## config.mk

```make
export PLATFORM = ihp-sg13g2
export DESIGN_NAME = serdes_tx_8b10b
export DESIGN_NICKNAME = d
export VERILOG_FILES = /design/src/rtl/serdes_tx_8b10b.sv
export SDC_FILE = /design/constraint.sdc
export NUM_CORES = 1
export LEC_CHECK = 0
export ABC_AREA = 1
export BUFFER_PORTS_ARGS = -buffer_cell sg13g2_buf_2
export CAP_MARGIN = 20
export CORE_MARGIN = 25
export CORE_UTILIZATION = 64
export DETAILED_ROUTE_END_ITERATION = 8
export PLACE_DENSITY = 0.86
export SYNTH_ARGS = -nofsm -noshare
export SYNTH_HDL_FRONTEND = slang
export SYNTH_SLANG_ARGS = --single-unit
```

## constraint.sdc

```tcl
create_clock -name clk -period 3 [get_ports clk]
set_input_delay 0.45 -clock clk [delete_from_list [all_inputs] [get_ports clk]]
set_output_delay 0.45 -clock clk [all_outputs]
set_load 0.05 [all_outputs]
```

## src/rtl/serdes_tx_8b10b.sv

```systemverilog
// ---------------------------------------------------------------------------
// serdes_tx_8b10b
//
// Transmit stage of the SERDES link. Takes bytes over a valid/ready
// handshake, encodes each one to a 10-bit 8b/10b symbol against the current
// running disparity, and shifts the symbol out one bit per clock, MSB
// (bit 'a') first. K28.5 commas are inserted for receiver alignment: a burst
// of SYNC_COMMAS after reset, whenever no byte is offered at a word boundary,
// and one forced comma after every COMMA_PERIOD consecutive data words.
//
// Parameters
//   SYNC_COMMAS   K28.5 words sent after reset before data is taken (1..15)
//   COMMA_PERIOD  max consecutive data words before a forced K28.5 (1..255)
//
// Ports
//   clk        in   bit clock, one serial bit per rising edge
//   resetN     in   asynchronous active-low reset
//   dataIn     in   [7:0] byte to send, HGF = [7:5], EDCBA = [4:0]
//   dataValid  in   dataIn holds a byte to send
//   dataReady  out  byte is taken at this edge if dataValid is high
//   SerialOut  out  serial line to the receiver
//   wordStart  out  high while bit 'a' of a word is on SerialOut
//   commaSent  out  high for all 10 cycles of a K28.5 word
//   RDout      out  running disparity the next word is encoded against
//                   (1 = RD+, 0 = RD-)
// ---------------------------------------------------------------------------
module serdes_tx_8b10b #(
    parameter int SYNC_COMMAS  = 4,
    parameter int COMMA_PERIOD = 16
) (
    input  logic       clk,
    input  logic       resetN,
    input  logic [7:0] dataIn,
    input  logic       dataValid,
    output logic       dataReady,
    output logic       SerialOut,
    output logic       wordStart,
    output logic       commaSent,
    output logic       RDout
);

    localparam logic [3:0]  SYNC_N   = 4'(SYNC_COMMAS);
    localparam logic [7:0]  PERIOD_N = 8'(COMMA_PERIOD);
    localparam logic [3:0]  LAST_BIT = 4'd9;

    // K28.5 in both disparities; word order {a,b,c,d,e,i,f,g,h,j}
    localparam logic [9:0]  K285_NEG = 10'b0011111010;
    localparam logic [9:0]  K285_POS = 10'b1100000101;

    typedef enum logic {
        ST_SYNC = 1'b0,
        ST_DATA = 1'b1
    } state_t;

    // -----------------------------------------------------------------------
    // Code tables, RD- column only. The RD+ form of every unbalanced
    // sub-block is its complement; the two balanced exceptions (D.7 111000,
    // D.x.3 1100) are complemented too, which is handled by the caller.
    // -----------------------------------------------------------------------
    function automatic logic [5:0] enc6(input logic [4:0] x);
        logic [5:0] r;
        r = 6'b000000;
        case (x)
            5'd0:  r = 6'b100111;
            5'd1:  r = 6'b011101;
            5'd2:  r = 6'b101101;
            5'd3:  r = 6'b110001;
            5'd4:  r = 6'b110101;
            5'd5:  r = 6'b101001;
            5'd6:  r = 6'b011001;
            5'd7:  r = 6'b111000;
            5'd8:  r = 6'b111001;
            5'd9:  r = 6'b100101;
            5'd10: r = 6'b010101;
            5'd11: r = 6'b110100;
            5'd12: r = 6'b001101;
            5'd13: r = 6'b101100;
            5'd14: r = 6'b011100;
            5'd15: r = 6'b010111;
            5'd16: r = 6'b011011;
            5'd17: r = 6'b100011;
            5'd18: r = 6'b010011;
            5'd19: r = 6'b110010;
            5'd20: r = 6'b001011;
            5'd21: r = 6'b101010;
            5'd22: r = 6'b011010;
            5'd23: r = 6'b111010;
            5'd24: r = 6'b110011;
            5'd25: r = 6'b100110;
            5'd26: r = 6'b010110;
            5'd27: r = 6'b110110;
            5'd28: r = 6'b001110;
            5'd29: r = 6'b101110;
            5'd30: r = 6'b011110;
            5'd31: r = 6'b101011;
            default: r = 6'b000000;
        endcase
        return r;
    endfunction

    // D.x.y for y = 0..6 plus both forms of y = 7 (P7 / A7)
    function automatic logic [3:0] enc4(input logic [2:0] y, input logic alt7);
        logic [3:0] r;
        r = 4'b0000;
        case (y)
            3'd0: r = 4'b1011;
            3'd1: r = 4'b1001;
            3'd2: r = 4'b0101;
            3'd3: r = 4'b1100;
            3'd4: r = 4'b1101;
            3'd5: r = 4'b1010;
            3'd6: r = 4'b0110;
            3'd7: r = alt7 ? 4'b0111 : 4'b1110;
            default: r = 4'b0000;
        endcase
        return r;
    endfunction

    // -----------------------------------------------------------------------
    // State
    // -----------------------------------------------------------------------
    logic [9:0] shreg_q,   shreg_d;
    logic [3:0] bitcnt_q,  bitcnt_d;
    logic       rd_q,      rd_d;
    state_t     state_q,   state_d;
    logic [3:0] synccnt_q, synccnt_d;
    logic [7:0] datacnt_q, datacnt_d;
    logic       comma_q,   comma_d;

    // -----------------------------------------------------------------------
    // Data encoder: combinational, always encoding dataIn against rd_q
    // -----------------------------------------------------------------------
    logic [4:0] x5;
    logic [2:0] y3;
    logic [5:0] raw6, code6;
    logic [3:0] raw4, code4;
    logic       bal6, bal4, rd6, rd_word, alt7;
    logic [9:0] data_word;

    always_comb begin
        x5   = dataIn[4:0];
        y3   = dataIn[7:5];

        raw6 = enc6(x5);
        bal6 = ($countones(raw6) == 3);
        // D.7 is balanced but still has distinct RD-/RD+ forms
        code6 = (rd_q && (!bal6 || x5 == 5'd7)) ? ~raw6 : raw6;
        rd6   = bal6 ? rd_q : ~rd_q;

        // A7 avoids a run of five equal bits across the e/i-f boundary
        alt7 = (y3 == 3'd7) &&
               ((!rd6 && (x5 == 5'd17 || x5 == 5'd18 || x5 == 5'd20)) ||
                ( rd6 && (x5 == 5'd11 || x5 == 5'd13 || x5 == 5'd14)));

        raw4  = enc4(y3, alt7);
        bal4  = ($countones(raw4) == 2);
        // D.x.3 is balanced but still has distinct RD-/RD+ forms
        code4 = (rd6 && (!bal4 || y3 == 3'd3)) ? ~raw4 : raw4;
        rd_word = bal4 ? rd6 : ~rd6;

        data_word = {code6, code4};
    end

    // -----------------------------------------------------------------------
    // Control FSM: next state and outputs
    // -----------------------------------------------------------------------
    logic       load;
    logic       accept;
    logic [9:0] k_word;

    always_comb begin
        load      = (bitcnt_q == LAST_BIT);
        k_word    = rd_q ? K285_POS : K285_NEG;
        dataReady = (state_q == ST_DATA) && load && (datacnt_q < PERIOD_N);
        accept    = dataReady && dataValid;

        shreg_d   = {shreg_q[8:0], 1'b0};
        bitcnt_d  = bitcnt_q + 4'd1;
        rd_d      = rd_q;
        state_d   = state_q;
        synccnt_d = synccnt_q;
        datacnt_d = datacnt_q;
        comma_d   = comma_q;

        if (load) begin
            bitcnt_d = 4'd0;
            case (state_q)
                ST_SYNC: begin
                    shreg_d   = k_word;
                    rd_d      = ~rd_q;
                    comma_d   = 1'b1;
                    synccnt_d = synccnt_q + 4'd1;
                    if (synccnt_q + 4'd1 == SYNC_N) begin
                        state_d   = ST_DATA;
                        datacnt_d = 8'd0;
                    end
                end
                ST_DATA: begin
                    if (accept) begin
                        shreg_d   = data_word;
                        rd_d      = rd_word;
                        comma_d   = 1'b0;
                        datacnt_d = datacnt_q + 8'd1;
                    end else begin
                        // idle or forced comma; a pending byte waits
                        shreg_d   = k_word;
                        rd_d      = ~rd_q;
                        comma_d   = 1'b1;
                        datacnt_d = 8'd0;
                    end
                end
                default: state_d = ST_SYNC;
            endcase
        end
    end

    // -----------------------------------------------------------------------
    // Registers. bitcnt resets to 9 so the first edge after release loads
    // a word; rd resets to RD+ so that word is the K28.5 the receiver
    // locks onto.
    // -----------------------------------------------------------------------
    always_ff @(posedge clk or negedge resetN) begin
        if (!resetN) begin
            shreg_q   <= 10'd0;
            bitcnt_q  <= LAST_BIT;
            rd_q      <= 1'b1;
            state_q   <= ST_SYNC;
            synccnt_q <= 4'd0;
            datacnt_q <= 8'd0;
            comma_q   <= 1'b0;
        end else begin
            shreg_q   <= shreg_d;
            bitcnt_q  <= bitcnt_d;
            rd_q      <= rd_d;
            state_q   <= state_d;
            synccnt_q <= synccnt_d;
            datacnt_q <= datacnt_d;
            comma_q   <= comma_d;
        end
    end

    assign SerialOut = shreg_q[9];
    assign wordStart = (bitcnt_q == 4'd0);
    assign commaSent = comma_q;
    assign RDout     = rd_q;

endmodule

```

## ihp-sg13g2_excerpts/config.mk

```make
# Excerpt of ihp-sg13g2/config.mk
# A value set with ?= is a default, which the design's own settings replace.
export DONT_USE_CELLS += \
sg13g2_lgcp_1 \
sg13g2_sighold \
sg13g2_slgcp_1 \
sg13g2_dfrbp_2
export IO_PLACER_V ?= Metal2
export IO_PLACER_H ?= Metal3
export CORE_MARGIN ?= 17.5
export PLACE_DENSITY ?= 0.65
export MIN_ROUTING_LAYER    ?= Metal2
export MAX_ROUTING_LAYER    ?= Metal5
```

## ihp-sg13g2_excerpts/tech.lef

```lef
# Excerpt of ihp-sg13g2/lef/sg13g2_tech.lef
LAYER Metal2
  TYPE ROUTING ;
  DIRECTION VERTICAL ;
  PITCH 0.48 ;
  WIDTH 0.20 ;
END Metal2
LAYER Metal3
  TYPE ROUTING ;
  DIRECTION HORIZONTAL ;
  PITCH 0.42 ;
  WIDTH 0.20 ;
END Metal3
LAYER Metal4
  TYPE ROUTING ;
  DIRECTION VERTICAL ;
  PITCH 0.48 ;
  WIDTH 0.20 ;
END Metal4
LAYER Metal5
  TYPE ROUTING ;
  DIRECTION HORIZONTAL ;
  PITCH 0.42 ;
  WIDTH 0.20 ;
END Metal5
# Excerpt of ihp-sg13g2/lef/sg13g2_stdcell.lef
SITE CoreSite
  CLASS CORE ;
  SIZE 0.48 BY 3.78 ;
END CoreSite
```

## ihp-sg13g2_excerpts/setRC.tcl

```tcl
# Excerpt of ihp-sg13g2/setRC.tcl
# Resistance in kohm and capacitance in pF, per um of wire. Final timing uses extracted values instead.
set_layer_rc -layer Metal2 -resistance 2.53519E-03 -capacitance 1.69121E-04
set_layer_rc -layer Metal3 -resistance 1.54329E-03 -capacitance 1.82832E-04
set_layer_rc -layer Metal4 -resistance 6.31424E-04 -capacitance 1.66454E-04
set_layer_rc -layer Metal5 -resistance 6.84051E-04 -capacitance 8.57431E-05
set_wire_rc -signal -resistance 2.07259E-03 -capacitance 1.73072E-04
set_wire_rc -clock -resistance 2.48603E-03 -capacitance 1.44812E-04
```

## ihp-sg13g2_excerpts/cells.lib

```liberty
/* An excerpt, not the whole library; the values are those that the flow read. Cells: for some kinds
   of gate, the type with the most total area after synthesis (run 1). Some cells of the worst setup
   path after synthesis (run 1) are included. Some of that path's arcs have their delay table, with
   only the index points near the path's slews and loads. The other tables are samples, cut to their
   first index points. Other cells, attributes and tables are omitted. */
/* ihp-sg13g2/lib/sg13g2_stdcell_typ_1p20V_25C.lib */
library (sg13g2_stdcell_typ_1p20V_25C) {
  delay_model : table_lookup;
  capacitive_load_unit (1,pf);
  leakage_power_unit : "1pW";
  time_unit : "1ns";
  voltage_unit : "1V";
  nom_temperature : 25;
  nom_voltage : 1.2;
  operating_conditions (sg13g2_stdcell_typ_1p20V_25C) {
    process : 1;
    temperature : 25;
    voltage : 1.2;
  }
  lu_table_template (TIMING_DELAY_7x7ds1) {
    variable_1 : input_net_transition;
    variable_2 : total_output_net_capacitance;
  }
  power_lut_template (passive_POWER_7x1ds1) {
    variable_1 : input_transition_time;
  }
  cell (sg13g2_buf_16) {
    area : 45.36;
    pin (X) {
      direction : "output";
      function : "A";
      timing () {
        related_pin : "A";
        timing_sense : positive_unate;
        timing_type : combinational;
        cell_fall (TIMING_DELAY_7x7ds1) {
          index_1 ("0.0186, 0.0966");
          index_2 ("0.001, 0.3744, 0.624");
          values ( \
            "0.0631229, 0.12956, 0.165312", \
            "0.100157, 0.167888, 0.203552" \
          );
        }
      }
    }
    pin (A) {
      direction : "input";
      capacitance : 0.0170499;
      rise_capacitance : 0.0173358;
      fall_capacitance : 0.016764;
    }
  }
  cell (sg13g2_dfrbpq_1) {
    area : 48.9888;
    cell_leakage_power : 510.516;
    pin (Q) {
      direction : "output";
      function : "IQ";
    }
    pin (CLK) {
      direction : "input";
      capacitance : 0.00276968;
      rise_capacitance : 0.00296935;
      fall_capacitance : 0.00253673;
      internal_power () {
        rise_power (passive_POWER_7x1ds1) {
          index_1 ("0.0186, 0.0966");
          values ( \
            "0.0110468, 0.0106605" \
          );
        }
      }
    }
    pin (D) {
      direction : "input";
      capacitance : 0.00141962;
      rise_capacitance : 0.00140953;
      fall_capacitance : 0.00142972;
    }
    pin (RESET_B) {
      direction : "input";
      capacitance : 0.00508666;
      rise_capacitance : 0.00509659;
      fall_capacitance : 0.00507838;
    }
    ff (IQ,IQN) {
      clear : "RESET_B'";
      clocked_on : "CLK";
      next_state : "D";
    }
  }
  cell (sg13g2_nand2_1) {
    area : 7.2576;
    cell_leakage_power : 81.2456;
    pin (Y) {
      direction : "output";
      function : "!(A*B)";
      timing () {
        related_pin : "A";
        timing_sense : negative_unate;
        timing_type : combinational;
        cell_rise (TIMING_DELAY_7x7ds1) {
          index_1 ("0.0186, 0.0966, 0.174");
          index_2 ("0.001, 0.0234");
          values ( \
            "0.022718, 0.0868603", \
            "0.0437056, 0.129513", \
            "0.0541793, 0.163308" \
          );
        }
      }
      timing () {
        related_pin : "B";
        timing_sense : negative_unate;
        timing_type : combinational;
        cell_fall (TIMING_DELAY_7x7ds1) {
          index_1 ("0.0186, 0.0966, 0.174");
          index_2 ("0.001, 0.0234, 0.039");
          values ( \
            "0.0350609, 0.128175, 0.191859", \
            "0.0596944, 0.16506, 0.229528", \
            "0.0739712, 0.196359, 0.264002" \
          );
        }
      }
    }
    pin (A) {
      direction : "input";
      capacitance : 0.00288593;
      rise_capacitance : 0.00292764;
      fall_capacitance : 0.00284422;
    }
    pin (B) {
      direction : "input";
      capacitance : 0.00297812;
      rise_capacitance : 0.00309603;
      fall_capacitance : 0.0028602;
    }
  }
  cell (sg13g2_nand2_2) {
    area : 10.8864;
    pin (Y) {
      direction : "output";
      function : "!(A*B)";
      timing () {
        related_pin : "A";
        timing_sense : negative_unate;
        timing_type : combinational;
        cell_rise (TIMING_DELAY_7x7ds1) {
          index_1 ("0.0186, 0.0966, 0.174");
          index_2 ("0.001, 0.0468, 0.078");
          values ( \
            "0.0204448, 0.0866931, 0.130066", \
            "0.0389719, 0.129352, 0.17423", \
            "0.0479238, 0.162963, 0.213153" \
          );
        }
      }
    }
    pin (A) {
      direction : "input";
      capacitance : 0.00559162;
      rise_capacitance : 0.00568422;
      fall_capacitance : 0.00549903;
    }
    pin (B) {
      direction : "input";
      capacitance : 0.00571313;
      rise_capacitance : 0.00595231;
      fall_capacitance : 0.00547395;
    }
  }
  cell (sg13g2_nand3_1) {
    area : 9.072;
    pin (Y) {
      direction : "output";
      function : "!(A*B*C)";
      timing () {
        related_pin : "A";
        timing_sense : negative_unate;
        timing_type : combinational;
        cell_fall (TIMING_DELAY_7x7ds1) {
          index_1 ("0.0186, 0.0966, 0.174, 0.3294");
          index_2 ("0.001, 0.0234, 0.039");
          values ( \
            "0.0439296, 0.180243, 0.273306", \
            "0.0694206, 0.217081, 0.310674", \
            "0.0856332, 0.252329, 0.347774", \
            "0.108146, 0.311207, 0.416124" \
          );
        }
      }
    }
    pin (A) {
      direction : "input";
      capacitance : 0.00287977;
      rise_capacitance : 0.00291574;
      fall_capacitance : 0.0028438;
    }
    pin (B) {
      direction : "input";
      capacitance : 0.00300949;
      rise_capacitance : 0.00311491;
      fall_capacitance : 0.00290407;
    }
    pin (C) {
      direction : "input";
      capacitance : 0.00297917;
      rise_capacitance : 0.00310025;
      fall_capacitance : 0.00285809;
    }
  }
  cell (sg13g2_o21ai_1) {
    area : 9.072;
    cell_leakage_power : 126.64;
    pin (Y) {
      direction : "output";
      function : "!((A1+A2)*B1)";
      timing () {
        related_pin : "A1";
        timing_sense : negative_unate;
        timing_type : combinational;
        cell_rise (TIMING_DELAY_7x7ds1) {
          index_1 ("0.0186, 0.0966, 0.174");
          index_2 ("0.001, 0.0234, 0.039");
          values ( \
            "0.0668415, 0.223627, 0.330984", \
            "0.0953483, 0.256032, 0.363672", \
            "0.113884, 0.283765, 0.391799" \
          );
        }
      }
    }
    pin (A1) {
      direction : "input";
      capacitance : 0.00337155;
      rise_capacitance : 0.00346418;
      fall_capacitance : 0.00327892;
    }
    pin (A2) {
      direction : "input";
      capacitance : 0.0033406;
      rise_capacitance : 0.00352754;
      fall_capacitance : 0.00315366;
    }
    pin (B1) {
      direction : "input";
      capacitance : 0.00320963;
      rise_capacitance : 0.00329962;
      fall_capacitance : 0.00311964;
    }
  }
}
```

# [Cells and area after synthesis (run 1), for the excerpt's cell types]
[synth_cells_by_type] cell="dfrbpq_1" n=26 area_um2=1273.7
[synth_cells_by_type] cell="nand2_1" n=53 area_um2=384.7
[synth_cells_by_type] cell="o21ai_1" n=24 area_um2=217.7
[synth_cells_by_type] cell="nand3_1" n=21 area_um2=190.5
[synth_cells_by_type] cell="nand2_2" n=17 area_um2=185.1
[synth_cells_by_type] cell="buf_16" n=1 area_um2=45.4
[synth_cells_by_type] cell="other types (19)" n=113 area_um2=1016.0
[synth_cells_by_type] cell="total" n=255 area_um2=3313.0

# [Slew, load and delay along the worst setup path after synthesis (run 1)]
# OpenSTA, ideal clock, no wires.
[synth_path_start] path_type="input to register" input_arrival_ns=0.4500
[synth_path_arcs] cell="buf_16" arc="A->X" edge_in_out="fall->fall" in_slew_ns=0.0000 load_cap_pF=0.0347 cell_delay_ns=0.0603
[synth_path_arcs] cell="o21ai_1" arc="A1->Y" edge_in_out="fall->rise" in_slew_ns=0.0218 load_cap_pF=0.0088 cell_delay_ns=0.1224
[synth_path_arcs] cell="nand3_1" arc="A->Y" edge_in_out="rise->fall" in_slew_ns=0.1225 load_cap_pF=0.0083 cell_delay_ns=0.1253
[synth_path_arcs] cell="nand2_2" arc="A->Y" edge_in_out="fall->rise" in_slew_ns=0.1068 load_cap_pF=0.0089 cell_delay_ns=0.0564
[synth_path_arcs] cell="nand3_1" arc="B->Y" edge_in_out="rise->fall" in_slew_ns=0.0448 load_cap_pF=0.0112 cell_delay_ns=0.1249
[synth_path_arcs] cell="nand3_1" arc="A->Y" edge_in_out="fall->rise" in_slew_ns=0.1171 load_cap_pF=0.0060 cell_delay_ns=0.0721
[synth_path_arcs] cell="nand2_2" arc="B->Y" edge_in_out="rise->fall" in_slew_ns=0.0599 load_cap_pF=0.0055 cell_delay_ns=0.0566
[synth_path_arcs] cell="nand2_2" arc="B->Y" edge_in_out="fall->rise" in_slew_ns=0.0329 load_cap_pF=0.0062 cell_delay_ns=0.0369
[synth_path_arcs] cell="nand2_1" arc="B->Y" edge_in_out="rise->fall" in_slew_ns=0.0286 load_cap_pF=0.0055 cell_delay_ns=0.0572
[synth_path_arcs] cell="nand2_2" arc="A->Y" edge_in_out="fall->rise" in_slew_ns=0.0454 load_cap_pF=0.0143 cell_delay_ns=0.0484
[synth_path_arcs] cell="nand2_2" arc="A->Y" edge_in_out="rise->fall" in_slew_ns=0.0737 load_cap_pF=0.0161 cell_delay_ns=0.0806
[synth_path_arcs] cell="nand2_2" arc="A->Y" edge_in_out="fall->rise" in_slew_ns=0.0676 load_cap_pF=0.0058 cell_delay_ns=0.0407
[synth_path_arcs] cell="nand3_1" arc="A->Y" edge_in_out="rise->fall" in_slew_ns=0.0318 load_cap_pF=0.0055 cell_delay_ns=0.0760
[synth_path_arcs] cell="nand2_2" arc="A->Y" edge_in_out="fall->rise" in_slew_ns=0.0731 load_cap_pF=0.0086 cell_delay_ns=0.0472
[synth_path_arcs] cell="nand2_2" arc="A->Y" edge_in_out="rise->fall" in_slew_ns=0.0380 load_cap_pF=0.0028 cell_delay_ns=0.0372
[synth_path_arcs] cell="nand2_1" arc="A->Y" edge_in_out="fall->rise" in_slew_ns=0.0253 load_cap_pF=0.0029 cell_delay_ns=0.0302
[synth_path_arcs] cell="nand3_1" arc="A->Y" edge_in_out="rise->fall" in_slew_ns=0.0342 load_cap_pF=0.0028 cell_delay_ns=0.0604
[synth_path_arcs] cell="nand2_1" arc="A->Y" edge_in_out="fall->rise" in_slew_ns=0.0529 load_cap_pF=0.0057 cell_delay_ns=0.0473
[synth_path_arcs] cell="nand2_2" arc="A->Y" edge_in_out="rise->fall" in_slew_ns=0.0580 load_cap_pF=0.0014 cell_delay_ns=0.0394
[synth_path_end] t_arrival_ns=1.6695 required_time_ns=2.8804 slack_ns=1.2109

==> results of run 1 <==
==> report_power, final <==
| part | internal, mW | switching (mW) | total [mW] |
|---|---|---|---|
| Sequential | 0.467 | 0.00160 | 0.469 |
| Clock | 0.0636 | 0.0704 | 0.134 |
| Combinational | 0.0437 | 0.0852 | 0.129 |
| Total | 0.574 | 0.157 | 0.732 |
==> registers in the layout (all words and copies together), names as in the netlist <==
register,flops
synccnt_q,4
state_q,1
RDout,1
shreg_q,10
datacnt_q,5
commaSent,1
bitcnt_q,4
==> metal layers <==
layer   vias to the layer above  routed length (um)  GRT usage  share of wire
Metal3                       14                2380     0.0850           0.46
Metal4                        0                  41          0         0.0079
Metal2                      695                2760      0.136           0.53
Metal5                        -                   0          0              0
Metal1                      881                   -          -              -
==> kinds of logic after synthesis <==
kind of cell    Yosys count
compound gates           45
flops                    26
simple gates            131
xor+xnor                 13
buf+inv                  40
==> worst max-delay path by stage <==
stage | slack [ps] | endpoint
finish | 1090 | shreg_q[3]
CTS | 1110 | shreg_q[3]
global placement | 940 | shreg_q[3]
floorplan | 1210 | shreg_q[3]
detailed placement | 900 | shreg_q[3]
global route | 880 | shreg_q[3]
==> critical path, cell delays in order <==
cell and delay, ps:
buf_2 60, buf_1 170, inv_4 70, nand2_1 90
nand2_2 80, nor2_1 60, nor2_1 50, nand2b_1 130
inv_1 80, nand2_1 60, nand2_1 50, nand2_2 50
nand2_1 50, nand2_2 70, nand3_1 70, nand3_1 100
nand2_2 50, nand2_2 40, nand2_1 40, nand3_1 70
nand2_1 50, nand2_2 40
==> synth_stat cells <==
library cell,number,share of area
o21ai_1,24,0.066
a22oi_1,3,0.0098
nor2b_1,6,0.016
buf_1,2,0.0044
nor2_1,18,0.039
nand2_2,17,0.056
nor3_2,1,0.0049
buf_4,1,0.0044
inv_4,2,0.0066
a21oi_1,17,0.047
nor2_2,2,0.0066
inv_2,4,0.0088
a21oi_2,1,0.0044
nand2_1,53,0.12
buf_16,1,0.014
nand3_1,21,0.058
nor3_1,8,0.022
nor4_1,1,0.0033
nand2b_1,3,0.0082
dfrbpq_1,26,0.38
xnor2_1,8,0.035
xor2_1,5,0.022
inv_1,28,0.046
buf_8,2,0.014
nor2b_2,1,0.0038
==> layout make-up <==
type,count,area [um2]
Clock inverter,2,10.9
Clock buffer,5,72.6
Fill cell,235,1360
Timing Repair Buffer,23,194
Multi-Input combinational cell,189,1710
Inverter,34,203
Sequential cell,26,1270
==> through the flow <==
stage / util / setup slack [ps] / power [mW] / instance area (um2) / hold WS [ps]
floorplan: - / 1210 / 0.577 / 3310 / 257
global placement: 0.700 / 940 / 0.600 / 3390 / 269
detailed placement: 0.700 / 900 / 0.603 / 3390 / 268
CTS: 0.718 / 1110 / 0.735 / 3470 / 280
global route: 0.718 / 883 / 0.762 / 3470 / 297
finish: 0.718 / 1090 / 0.732 / 3470 / 279
==> summary.txt, run 1 <==
Outcome
  • Status: completed

Floorplanning
  • Row cnt: 18
  • N_taps: 0
  • Ports: 16
  • Die Span Y: 122 um
  • Total core area: 4830 um2
  • DIE WIDTH: 122 um
  • Initial Util: 0.685
  • Die area: 14900 um2

Timing
  • Final hold violation count: 0
  • Final Skew: 3.09 ps
  • # setup viols final: 0
  • Tcrit/Tclk final: 0.636
  • Final Critical Period: 1910 ps
  • Relative slew slack: 0.865
  • Max Clk Rate: 524 MHz
  • Setup TNS: 0 ps
  • Unrepaired setup endpoints after global routing: no
  • Slew Viols, Final: 0
  • Slew @ Worst Pin: 339 ps
  • Max-fanout violation count: 0

Yosys
  • Main combinational cell family by area after synthesis: simple AND/OR/NAND/NOR gates
  • Xor/xnor cell area share of the yosys netlist: 0.0570
  • Synth warn: 1
  • Syn Nets: 266
  • Synth Register Bits: 26
  • Post-synthesis mux area share: 0
  • Avg Inst Size Synth: 13.0 um2
  • Distinct cells, synth: 25
  • Cell Area, Synth: 3310 um2
  • Simple-Gate Fraction of Synth Area: 0.334
  • Seq/Total Area, Yosys: 0.384
  • Mapped Cells: 255
  • Compound-cell area share of the yosys netlist: 0.126

Critical path
  • Critical Path Source: dataIn[3]
  • Worst path required time: 3080 ps
  • Worst flop-to-flop path endpoint: shreg_q[8]
  • CP endpoint kind: register
  • Worst R2R Path Depth: 8
  • Crit-path max FO: 7
  • Worst setup SP type: input pin
  • Critical path class: in -> reg
  • Setup slack, reg-to-reg: 1260 ps
  • Reg-to-reg critical path startpoint: bitcnt_q[1]
  • CP arrival: 1990 ps

GRT
  • Initial antenna violation count: 0
  • Global route total overflow: 0
  • First-pass GRT wire length: 9130 um
  • Gr usage total: 0.0537
  • Largest net degree at the start of global routing: 9
  • Vias in the first global route: 1622

Routing
  • Via Count: 1590
  • Residual DRC count: 0
  • DR WL/cell: 18.6 um
  • Starting DRT DRC Count: 70
  • Vias per cell: 5.70
  • Pre-antenna DRT Iters: 4
  • Final wirelength: 5190 um
  • Post-route ant nets: 0

Pwr
  • Worst IR drop on VDD: 1500 uV
  • Power Density: 211 nW/um2
  • Pleak: 103 nW

Flow run
  • Max cap viols: 0

CTS
  • Hold buffers post-CTS: 0
  • CTS tree: done
  • Post-CTS setup buffers: 0
  • Num CTS Buffers: 5
  • Longest Clk Path Bufs: 2
  • Post-cts resize count: 0
  • Clock latency at the later pin of the worst-skew pair: 190 ps
  • H-tree levels: 2
  • Clock sinks: 26
  • Clk root buf: buf_4
  • Worst-path clk slew: 50 ps

Placement
  • Routability cong.: 0.461
  • Hpwl dp: 4230 um
  • Cells after DPL: 272
  • Port-buffer cells: 15

Layout
  • Synth-to-layout area growth: 4.71%
  • Diode count: 0
  • Post-layout net count: 290
  • Final Non-Filler Cells: 279
  • Share of layout cells above drive strength 1: 0.172
  • Most frequent cells in the layout: nand2_1 (53), inv_1 (30), dfrbpq_1 (26)
  • Commonest non-fill, non-tap cell in the layout: nand2_1

Min path
  • Hold WC Path Type: reg -> reg
  • Hold path cells: 1
  • Hold path startpoint: synccnt_q[3]
  • WHS Endpoint: synccnt_q[3]
Note: power is estimated with default switching activity, not from simulation.
==> run 2, diff against run 1 <==
--- a/config.mk
+++ b/config.mk
@@ -9,9 +9,9 @@
 export BUFFER_PORTS_ARGS = -buffer_cell sg13g2_buf_2
 export CAP_MARGIN = 20
 export CORE_MARGIN = 25
-export CORE_UTILIZATION = 64
+export CORE_UTILIZATION = 54
 export DETAILED_ROUTE_END_ITERATION = 8
-export PLACE_DENSITY = 0.86
+export PLACE_DENSITY = 0.78
 export SYNTH_ARGS = -nofsm -noshare
 export SYNTH_HDL_FRONTEND = slang
 export SYNTH_SLANG_ARGS = --single-unit
==> constraint.sdc (replaced) <==
create_clock -name clk -period 1.7 [get_ports clk]
set_input_delay 0.255 -clock clk [delete_from_list [all_inputs] [get_ports clk]]
set_output_delay 0.255 -clock clk [all_outputs]
set_load 0.05 [all_outputs]
==> summary.txt, run 2 (synthesized netlist as in run 1, its figures left out) <==
Critical path
  • CP endpoint kind: register (unchanged)
  • Worst path max stage delay: 140 ps (was 170 ps)
  • Setup slack, reg-to-reg: 220 ps (was 1260 ps)
  • Crit-path max FO: 6 (was 7)
  • Most frequent CP cell: nand2_2
  • CP Cell Sequence: buf_2, buf_2, nor3_2, nor2_1, nand2_1, nand3_1, nand2_2, nand2_2, nand2_2, nand2_2, nand3_1, nand2_2, nand2_2, nand3_1, nand2_2, nand2_2, nand2_2, nand3_1, nand2_1, nand2_2 (was buf_2, buf_1, inv_4, nand2_1, nand2_2, nor2_1, nor2_1, nand2b_1, inv_1, nand2_1, nand2_1, nand2_2, nand2_1, nand2_2, nand3_1, nand3_1, nand2_2, nand2_2, nand2_1, nand3_1, nand2_1, nand2_2)
  • Worst flop-to-flop path endpoint: datacnt_q[4] (was shreg_q[8])
  • Critical path class: in -> reg (unchanged)
  • CP bufs+invs: 2 (was 4)
  • Worst path required time: 1780 ps (was 3080 ps)
  • CP top delay family: simple AND/OR/NAND/NOR gates (unchanged)
  • Critical Path Slowest Stage Cell: nand3_1 (was buf_1)
  • Reg-to-reg critical path startpoint: bitcnt_q[0] (was bitcnt_q[1])
  • Worst setup SP type: input pin (unchanged)
  • CP arrival: 1680 ps (was 1990 ps)
  • Worst R2R Path Depth: 9 (was 8)

Layout
  • Post-layout net count: 324 (was 290)
  • Diode count: 0 (unchanged)
  • Synth-to-layout area growth: 16.0% (was 4.71%)
  • Share of layout cells above drive strength 1: 0.198 (was 0.172)
  • Final Non-Filler Cells: 313 (was 279)
  • Most frequent cells in the layout: nand2_1 (45), buf_1 (39), inv_1 (30) (was nand2_1 (53), inv_1 (30), dfrbpq_1 (26))
  • Commonest non-fill, non-tap cell in the layout: nand2_1 (unchanged)
  • Largest registers: shreg_q (10), datacnt_q (5) (unchanged)
  • Top reg by flops: shreg_q (unchanged)
  • Largest register FFs: 10 (unchanged)

Routing
  • Residual DRC count: 0 (unchanged)
  • DR WL/cell: 17.3 um (was 18.6 um)
  • Pre-antenna DRT Iters: 4 (unchanged)
  • Starting DRT DRC Count: 90 (was 70)
  • Metal3 wire len: 2070 um (was 2380 um)
  • Via Count: 1686 (was 1590)
  • Final wirelength: 5400 um (was 5190 um)
  • Post-route ant nets: 0 (unchanged)
  • DR WL Metal4: 67 um (was 41 um)
  • Vias per cell: 5.39 (was 5.70)
  • DRT Metal2 WL: 3260 um (was 2760 um)

Pwr
  • Pleak: 143 nW (was 103 nW)
  • Power Density: 349 nW/um2 (was 211 nW/um2)
  • Worst IR drop on VDD: 3050 uV (was 1500 uV)

CTS
  • H-tree levels: 2 (unchanged)
  • Hold buffers post-CTS: 0 (unchanged)
  • Worst-path clk slew: 50 ps (about the same)
  • Num CTS Buffers: 5 (unchanged)
  • CTS tree: done (unchanged)
  • Clock latency at the later pin of the worst-skew pair: 190 ps (about the same)
  • Clock sinks: 26 (unchanged)
  • Longest Clk Path Bufs: 2 (unchanged)
  • Clk root buf: buf_4 (unchanged)

Timing
  • Hold Worst Slack: 273 ps (was 279 ps)
  • Unrepaired setup endpoints after global routing: yes (was no)
  • Tcrit/Tclk final: 0.943
  • Slew Viols, Final: 0 (unchanged)
  • Final Critical Period: 1600 ps
  • Final Skew: 2.29 ps (was 3.09 ps)
  • Max Clk Rate: 624 MHz
  • Setup TNS: 0 ps (unchanged)
  • Final hold violation count: 0 (unchanged)
  • Max-fanout violation count: 0 (unchanged)
  • # setup viols final: 0 (unchanged)
  • Slew @ Worst Pin: 365 ps (was 339 ps)
  • Relative slew slack: 0.855 (was 0.865)

Placement
  • Routability cong.: 0.487 (was 0.461)
  • Hpwl dp: 4270 um (was 4230 um)
  • Port-buffer cells: 15 (unchanged)
  • Cells after DPL: 300 (was 272)

Floorplanning
  • DIE WIDTH: 128 um (was 122 um)
  • Die Span Y: 128 um (was 122 um)
  • Ports: 16 (unchanged)
  • N_taps: 0 (unchanged)
  • Die area: 16500 um2 (was 14900 um2)
  • Row cnt: 20 (was 18)
  • Initial Util: 0.564 (was 0.685)
  • Total core area: 5880 um2 (was 4830 um2)

Flow run
  • Max cap viols: 0 (unchanged)

GRT
  • First-pass GRT wire length: 9190 um (was 9130 um)
  • Vias in the first global route: 1745 (was 1622)
  • Largest net degree at the start of global routing: 9 (unchanged)
  • Initial antenna violation count: 0 (unchanged)
  • Gr usage total: 0.0478 (was 0.0537)
  • Global route total overflow: 0 (unchanged)

Min path
  • Hold WC Path Type: in -> async (was reg -> reg)

Outcome
  • Status: completed (unchanged)
run 2: through the flow:
| step | area, um2 | worst slack (ps) | power [mW] | util |
|---|---|---|---|---|
| after detailed placement | 3600 | -156 | 1.09 | 0.612 |
| final | 3840 | 96.2 | 1.34 | 0.654 |
| after CTS | 3680 | 45.3 | 1.32 | 0.626 |
| after global placement | 3600 | -85.0 | 1.08 | 0.612 |
| after global routing | 3840 | -51.3 | 1.40 | 0.654 |
| after floorplan | 3320 | 106 | 1.02 | - |
run 2: timing repair:
action	in CTS	in global routing
setup endpoints to repair	0	7
setup buffers	0	6
gates resized for setup	0	19
run 2: worst max-delay path by stage:
stage | endpoint | depth (start not counted) | start
finish | shreg_q[3] | 20 | dataIn[3]
global route | shreg_q[3] | 20 | dataIn[3]
CTS | shreg_q[3] | 19 | dataIn[1]
detailed placement | shreg_q[3] | 19 | dataIn[1]
global placement | shreg_q[3] | 19 | dataIn[1]
floorplan | shreg_q[3] | 19 | dataIn[1]
run 2: layer usage:
layer,vias to the layer above,share of wire,track usage
Metal5,-,0,0
Metal3,15,0.38,0.0709
Metal1,951,-,-
Metal2,720,0.60,0.127
Metal4,0,0.012,0
run 2: cell type report:
cell class / count / area (um2)
Multi-Input combinational cell: 189 / 1760
Timing Repair Buffer: 57 / 524
Clock inverter: 2 / 10.9
Inverter: 34 / 203
Clock buffer: 5 / 72.6
Fill cell: 331 / 2030
Sequential cell: 26 / 1270
run 2: worst register-to-register path, stage by stage (launching register included):
cell      delay, ps
dfrbpq_1        200
nor4_1          340
o21ai_1         190
nor2_1          160
nand2_1          70
inv_1            60
nand2_1          70
nor2b_1         100
xnor2_1         120
nor2_1           40
run 2: power by group:
| part | internal [mW] | switching (mW) |
|---|---|---|
| Sequential | 0.824 | 0.00335 |
| Clock | 0.112 | 0.122 |
| Combinational | 0.112 | 0.167 |
| Total | 1.05 | 0.292 |
